### src/rtl/versat_ctrl_pkg.sv
// Shared definitions for the Versat buffer sequencer: FSM state encoding
// and the width helper used to size the shared phase counter.
package versat_ctrl_pkg;

    typedef enum logic [2:0] {
        ST_IDLE   = 3'd0,
        ST_CLEAR  = 3'd1,
        ST_FILL   = 3'd2,
        ST_STREAM = 3'd3,
        ST_TAIL   = 3'd4,
        ST_DONE   = 3'd5
    } state_t;

    function automatic int cnt_width(input int addr_w, input int len_w);
        return (addr_w > len_w) ? addr_w : len_w;
    endfunction

endpackage

### src/rtl/phase_counter.sv
// Loadable down-counter with a zero flag; it saturates at zero so it never
// wraps, even if the controller keeps the decrement enable high.
module phase_counter #(
    parameter int W = 16
) (
    input  logic         clk,
    input  logic         rst_n,
    input  logic         load,
    input  logic         dec,
    input  logic [W-1:0] load_val,
    output logic [W-1:0] count,
    output logic         zero
);

    always_ff @(posedge clk or negedge rst_n) begin
        if (!rst_n) begin
            count <= '0;
        end else if (load) begin
            count <= load_val;
        end else if (dec && (count != '0)) begin
            count <= count - W'(1);
        end
    end

    assign zero = (count == '0);

endmodule

### src/rtl/buffer_seq_ctrl.sv
// Sequencer for one Versat Buffer delay unit: flush, fill for 'amount'
// cycles, stream for 'len' cycles, then cover the buffer's output latency.
//
// state  | meaning
// IDLE   | waiting for start; config latched on accept
// CLEAR  | one-cycle FIFO flush
// FILL   | running, priming the delay line (amount cycles)
// STREAM | running, producing delayed samples (len cycles)
// TAIL   | running off; last valid sample leaves the buffer
// DONE   | one-cycle completion pulse
module buffer_seq_ctrl
    import versat_ctrl_pkg::*;
#(
    parameter int ADDR_W = 6,
    parameter int LEN_W  = 16
) (
    input  logic              clk,
    input  logic              rst_n,
    input  logic              start,
    input  logic              abort,
    input  logic [ADDR_W-1:0] cfg_amount,
    input  logic [LEN_W-1:0]  cfg_len,
    output logic              buf_clear,
    output logic              buf_run,
    output logic              buf_running,
    output logic [ADDR_W-1:0] buf_amount,
    output logic              out_valid,
    output logic              busy,
    output logic              done,
    output logic              aborted
);

    localparam int CNT_W = cnt_width(ADDR_W, LEN_W);

    state_t             state;
    state_t             state_nxt;
    logic [LEN_W-1:0]   len_r;
    logic               abort_take;
    logic               cnt_load;
    logic               cnt_dec;
    logic               cnt_zero;
    logic [CNT_W-1:0]   cnt_val;
    logic [CNT_W-1:0]   cnt;

    always_comb begin
        state_nxt = state;
        case (state)
            ST_IDLE:   if (start) state_nxt = ST_CLEAR;
            ST_CLEAR: begin
                if (abort)                   state_nxt = ST_IDLE;
                else if (len_r == '0)        state_nxt = ST_DONE;
                else if (buf_amount == '0)   state_nxt = ST_STREAM;
                else                         state_nxt = ST_FILL;
            end
            ST_FILL: begin
                if (abort)         state_nxt = ST_IDLE;
                else if (cnt_zero) state_nxt = ST_STREAM;
            end
            ST_STREAM: begin
                if (abort)         state_nxt = ST_IDLE;
                else if (cnt_zero) state_nxt = ST_TAIL;
            end
            ST_TAIL:   state_nxt = abort ? ST_IDLE : ST_DONE;
            ST_DONE:   state_nxt = ST_IDLE;
            default:   state_nxt = ST_IDLE;
        endcase
    end

    assign abort_take = abort && (state != ST_IDLE) && (state != ST_DONE);

    // One counter serves both running phases; it is reloaded on every phase entry.
    assign cnt_load = ((state == ST_CLEAR) &&
                       ((state_nxt == ST_FILL) || (state_nxt == ST_STREAM))) ||
                      ((state == ST_FILL) && (state_nxt == ST_STREAM));
    assign cnt_val  = (state_nxt == ST_FILL) ? (CNT_W'(buf_amount) - CNT_W'(1))
                                             : (CNT_W'(len_r) - CNT_W'(1));
    assign cnt_dec  = ((state == ST_FILL) || (state == ST_STREAM)) && !cnt_zero;

    phase_counter #(
        .W (CNT_W)
    ) u_phase_counter (
        .clk      (clk),
        .rst_n    (rst_n),
        .load     (cnt_load),
        .dec      (cnt_dec),
        .load_val (cnt_val),
        .count    (cnt),
        .zero     (cnt_zero)
    );

    always_ff @(posedge clk or negedge rst_n) begin
        if (!rst_n) begin
            state       <= ST_IDLE;
            len_r       <= '0;
            buf_amount  <= '0;
            buf_clear   <= 1'b0;
            buf_run     <= 1'b0;
            buf_running <= 1'b0;
            out_valid   <= 1'b0;
            busy        <= 1'b0;
            done        <= 1'b0;
            aborted     <= 1'b0;
        end else begin
            state <= state_nxt;
            if ((state == ST_IDLE) && start) begin
                buf_amount <= cfg_amount;
                len_r      <= cfg_len;
            end
            buf_clear   <= (state_nxt == ST_CLEAR);
            buf_run     <= (state == ST_CLEAR) &&
                           ((state_nxt == ST_FILL) || (state_nxt == ST_STREAM));
            buf_running <= (state_nxt == ST_FILL) || (state_nxt == ST_STREAM);
            // Buffer output lags its input by one cycle, hence STREAM delayed.
            out_valid   <= (state == ST_STREAM) && !abort;
            busy        <= (state_nxt != ST_IDLE);
            done        <= (state_nxt == ST_DONE);
            aborted     <= abort_take;
        end
    end

endmodule

### config.mk
export PLATFORM = ihp-sg13g2
export DESIGN_NAME = buffer_seq_ctrl
export DESIGN_NICKNAME = d
export VERILOG_FILES = /design/src/rtl/versat_ctrl_pkg.sv /design/src/rtl/phase_counter.sv /design/src/rtl/buffer_seq_ctrl.sv
export SDC_FILE = /design/constraint.sdc
export NUM_CORES = 1
export LEC_CHECK = 0
export ABC_CLOCK_PERIOD_IN_PS = 3040
export BUFFER_PORTS_ARGS = -buffer_cell sg13g2_buf_2
export CAP_MARGIN = 20
export CELL_PAD_IN_SITES_DETAIL_PLACEMENT = 2
export CELL_PAD_IN_SITES_GLOBAL_PLACEMENT = 2
export CORE_MARGIN = 17
export CORE_UTILIZATION = 42
export DETAILED_ROUTE_END_ITERATION = 10
export PLACE_DENSITY = 0.87
export SKIP_LAST_GASP = 1
export SYNTH_ARGS = -nofsm -noshare
export SYNTH_HDL_FRONTEND = slang
export SYNTH_SLANG_ARGS = --single-unit
export TNS_END_PERCENT = 30
### constraint.sdc
create_clock -name clk -period 3.04 [get_ports clk]
set_clock_uncertainty 0.1 [all_clocks]
set_input_delay 0.608 -clock clk [delete_from_list [all_inputs] [get_ports clk]]
set_output_delay 0.608 -clock clk [all_outputs]
set_load 0.02 [all_outputs]
### Word level (Yosys, flattened, before mapping)

Index checks and enable logic that the tools add are counted.

* word-level logic and storage cells: 57
* input bits: 26
* bits in registers: 48
* output and inout bits: 13

* muxes and demuxes: 13
* reduce and logical (&&, ||, !) cells: 21
* add/subtract/negate cells: 3
* eq/ne operators: 9

Operators by type and width (number)
* 16-bit two-way mux: 3
* 16-bit zero test: 2
* 16-bit by 1-bit subtractor with 16-bit output, second input constant: 2
* 3-bit two-way mux: 8
* 16-bit nonzero test: 1
* 3-bit case mux with 5 select lines: 1
* 3-bit by 2-bit equality test with 1-bit output, second input constant: 4
* 1-bit logical AND: 8
* 6-bit by 1-bit subtractor with 7-bit output, second input constant: 1
* 3-bit by 1-bit equality test with 1-bit output, second input constant: 2
* 3-bit equality test, second input constant: 2
* 6-bit zero test: 1
* 3-bit nonzero test: 2
* 3-bit zero test: 1
* 1-bit logical OR: 3
* 3-bit inequality test, second input constant: 1
* 1-bit zero test: 2
* 2-bit nonzero test: 1
* 1-bit two-way mux: 1

### Logic depth before layout (Yosys ltp)

* word-level depth: 10
* depth in mapped cells: 9
* gate-level depth less buffers: 7

### Cells and area by module

Synthesis repeated with hierarchy kept, for this count alone.

* cell total of the unflattened synthesis: 298
* area, all modules: 5016.6 sq um

By module, submodules not included
* buffer_seq_ctrl: cells each 174, area an instance 3186.0 sq um, times used 1
* phase_counter: cells each 124, area an instance 1830.5 sq um, times used 1

### Worst setup path before layout

Ideal clock, no wire load.

* path type: input-to-reg
* from: input port start
* to: register u_phase_counter.count[0]
* data arrival time: 1.596 ns
* stages: 7
* setup time: 0.129 ns
* slack: 1.215 ns
* data required time: 2.811 ns
* path through: inv_1 nor4_2 a21oi_1 a22oi_1 buf_4 mux2_1 o21ai_1

* cells in the longest elaborated chain, start to end: 7

RTL lines
* start, declared: line buffer_seq_ctrl.sv:19 `input logic start,`
* 3-bit two-way mux (*): line buffer_seq_ctrl.sv:48 `ST_IDLE: if (start) state_nxt = ST_CLEAR;`
* 3-bit case mux with 5 select lines (*): line buffer_seq_ctrl.sv:47 `case (state)`
* 3-bit by 2-bit equality test with 1-bit output (on tied branches): line buffer_seq_ctrl.sv:73, buffer_seq_ctrl.sv:75, buffer_seq_ctrl.sv:74
* 1-bit logical OR: line buffer_seq_ctrl.sv:73 `((state_nxt == ST_FILL) || (state_nxt == ST_STREAM))) ||`
* 1-bit logical AND: line buffer_seq_ctrl.sv:72 `assign cnt_load = ((state == ST_CLEAR) &&`
* 1-bit logical OR: line buffer_seq_ctrl.sv:73
* 16-bit two-way mux or 2-bit nonzero test (tied branches)
* end signal, assigned: line phase_counter.sv:19 `count <= load_val;`
* end signal, assigned: line phase_counter.sv:21 `count <= count - W'(1);`
* end, declared: line phase_counter.sv:11 `output logic [W-1:0] count,`

Every way passes the cells marked *; elsewhere a longest branch is shown, timed or not.
A chain may end at the register's enable or synchronous reset.

### Worst setup path in the final report

* from: register state[1]
* to: register u_phase_counter.count[14]

* cells in the longest elaborated chain, start to end: 8

RTL lines
* start, declared: line buffer_seq_ctrl.sv:35 `state_t state;`
* start signal, assigned: line buffer_seq_ctrl.sv:104 `state <= state_nxt;`
* 3-bit two-way mux (on tied branches): line buffer_seq_ctrl.sv:61, buffer_seq_ctrl.sv:57
* 3-bit two-way mux (on tied branches): line buffer_seq_ctrl.sv:60, buffer_seq_ctrl.sv:56
* 3-bit case mux with 5 select lines: line buffer_seq_ctrl.sv:47
* 3-bit by 2-bit equality test with 1-bit output (on tied branches): line buffer_seq_ctrl.sv:73, buffer_seq_ctrl.sv:75, buffer_seq_ctrl.sv:74
* 1-bit logical OR: line buffer_seq_ctrl.sv:73
* 1-bit logical AND: line buffer_seq_ctrl.sv:72
* 1-bit logical OR: line buffer_seq_ctrl.sv:73
* 16-bit two-way mux or 2-bit nonzero test (tied branches)

Several ways; a longest one is shown, not always the timed one.

==> run metrics <==
DRC violations left 0; Via Count 2006; CTS Buffer Depth 2; CP Class reg -> reg; Final ANT Viol Nets 0; Via-to-Cell Ratio ~6.5; Most common cell on crit path buf_1; P_leak ~0.37 uW; Max Fanout on Critical Path 8; Total Power ~2300 uW; Reg2Reg Capture Point u_phase_counter.count[14]; pre-CTS setup slack 763 ps; Hold Fails Final Rpt 0; die height 139 um; flop-to-flop setup slack about 940 ps; drt wl/cell roughly 28 um; CP bufs+invs 2; Synth Area per Inst 17.9 sq um; vias in the first global route approximately 2200; Tightest Pin Transition slightly below 400 ps; H-tree depth 3; Final setup viols 0; Setup TNS Final 0 ps; Crit path depth 8; Nets 336; Yosys cell types 29; total iterations of the first detailed-routing run 4; CTS tree done; setup repair after global routing missed its margin no; crit path DAT between 2000 and 2500 ps; Hold Slack approximately 220 ps; Max Freq about 480 MHz; Synth Cell Area 4610 sq um; Initial Util 43.4%; Tot GR Track Use between 6 and 7%; die area approximately 19000 sq um; die width roughly 140 um; TAP cells 0; clock-pin transition on the worst setup and hold timing paths 40 ps; worst-path cell chain nor2b_1 > nand2b_1 > nor4_2 > or2_1 > buf_1 > buf_1 > nand3_1 > o21ai_1; PD cells 446 nW/um^2; min Tclk post-route between 2000 and 2500 ps; first-pass GRT wire length 13.9 mm; cts repair resizes 0; cell family with most CP delay simple AND/OR/NAND/NOR gates; #FFs+latches synth between 40 and 50; setup bufs post-CTS 0; FP Rows 27; Util after Layout 48.0%; Core Footprint approximately 11000 sq um; Synth Flop Type dfrbpq_1; WL final roughly 8.5 mm; MaxCap Viol Count 0; startpoint types flip-flop; Hold-fix buffers, CTS 0; top cells by area, synth dfrbpq_1 (50%), mux2_1 (9.8%), o21ai_1 (6.1%), nor3_1 (3.1%), xnor2_1 (3.1%); IO buf count 38; root buf cell buf_4; Yosys top cell area share approximately half; DRT iter0 DRCs about 120; max-slew violation count 0; FF-to-FF path depth 8; Critical Path Max Stage Delay 330 ps; Final Cycle Share ~70%; clock latency on the worst-skew pair ~230 ps; Peak VDD IR 2770 uV; grt total ovfl 0; highest-delay cell along the critical path nor2b_1; Worst Setup SP state[1]; sequential fraction of the synthesis area between 40% and 50%; Ys Warns 1; cell taking the most area after synthesis dfrbpq_1; RR Startpoint state[1]; CTS Buf Count 9; HPWL Detailed a little under 7 mm; Clock Sinks 47; most frequent cell after synthesis dfrbpq_1; CP Capture Type flip-flop; n_diodes 0; global placer's final weighted congestion roughly 0.5; Syn Nets 283; Slew HR roughly 84%; Hold Path Class reg -> reg; Area Growth Syn to Fin 10.7%; Synth top cells by count dfrbpq_1 (47), o21ai_1 (31), mux2_1 (25), nor3_1 (16), nor2_1 (14); share of cells above drive strength 1 about 17%; status finished, final reports clean; fin worst setup slack about 940 ps; pins over their fanout limit 0; io pins 39; largest net degree at the start of global routing 9; initial antenna violation count 0; synthesized instance count 257; crit path to u_phase_counter.count[14]; critical path required time 3040 ps
## layout by cell type (no fill, tap or decap), types with 2 or more instances in the layout
cell type  synthesis  layout
o21ai_1           31      31
or4_1              6       6
nand4_1            3       3
nor2b_1           10      10
a21o_1             6       6
and2_1             4       4
dfrbpq_1          47      47
nand2b_1           5       5
or2_1              7       7
nand2_1           10      10
nor4_2             3       3
nor3_1            16      16
nand3_1            9       9
a21oi_1           10      10
buf_2              2      38
buf_4              2       9
a221oi_1           2       2
mux2_1            25      25
nor4_1             6       6
nor2_1            14      14
inv_1              8       9
buf_1              5      13
a22oi_1            3       3
xnor2_1           10      10
xor2_1             9       9
## cell type report
class / instances / area [sq um]
Clock buffer: 9 / 131
Multi-Input combinational cell: 193 / 2180
Fill cell: 660 / 5530
Timing Repair Buffer: 51 / 439
Clock inverter: 1 / 5.44
Inverter: 8 / 43.5
Sequential cell: 47 / 2300
## power by group
| group | total (uW) | internal [uW] | switching [uW] |
|---|---|---|---|
| logic | 650 | 327 | 323 |
| registers | 1390 | 1200 | 188 |
| clock network | 239 | 110 | 129 |
| total | 2280 | 1640 | 639 |
## flip-flops by register name, summed over array words and instances, names as in the netlist
register,flops
len_r,16
u_phase_counter.count,16
buf_amount,6
state,3
aborted,1
buf_clear,1
buf_run,1
busy,1
done,1
out_valid,1
## worst min-delay path: cells and delay by family, from the launching register on
family             cells  cell delay, ps
DFF                    1             190
and+or+nand+nor        1              50
AOI/OAI and AO/OA      1              50
## per-stage QoR
stage               cell area (sq um)  std cells
floorplan                        4610        257
detailed placement               4970        299
global route                     5100        309
global placement                 4970        299
CTS                              5100        309
finish                           5100        309
## worst min path at each step
stage	to	depth (start not counted)	start	slack, ps
5_1_grt	u_phase_counter.count[15]	2	u_phase_counter.count[15]	250
3_5_place_dp	u_phase_counter.count[15]	2	u_phase_counter.count[15]	220
4_1_cts	u_phase_counter.count[15]	2	u_phase_counter.count[15]	230
6_report	u_phase_counter.count[15]	2	u_phase_counter.count[15]	220
3_3_place_gp	u_phase_counter.count[15]	2	u_phase_counter.count[15]	210
2_1_floorplan	u_phase_counter.count[15]	2	u_phase_counter.count[15]	190
## routing by layer
layer / part of all wire (%) / routed length [um] / track usage, % / vias to the layer above
Metal4: 1.2 / 100 / 0.0242 / 0
Metal3: 42 / 3590 / 9.39 / 25
Metal1: - / - / - / 1062
Metal5: 0 / 0 / 0 / -
Metal2: 57 / 4850 / 17.0 / 919
## cell families after synthesis
| logic type | count (synthesis) | synth area share (%) |
|---|---|---|
| DFF | 47 | 49.9 |
| AOI/OAI and AO/OA | 52 | 11.1 |
| and+or+nand+nor | 97 | 20.4 |
| muxes | 25 | 9.84 |
| buffers and inverters | 17 | 2.75 |
| xor gates and xnor gates | 19 | 5.98 |
Note: power is estimated with default switching activity, not from simulation.
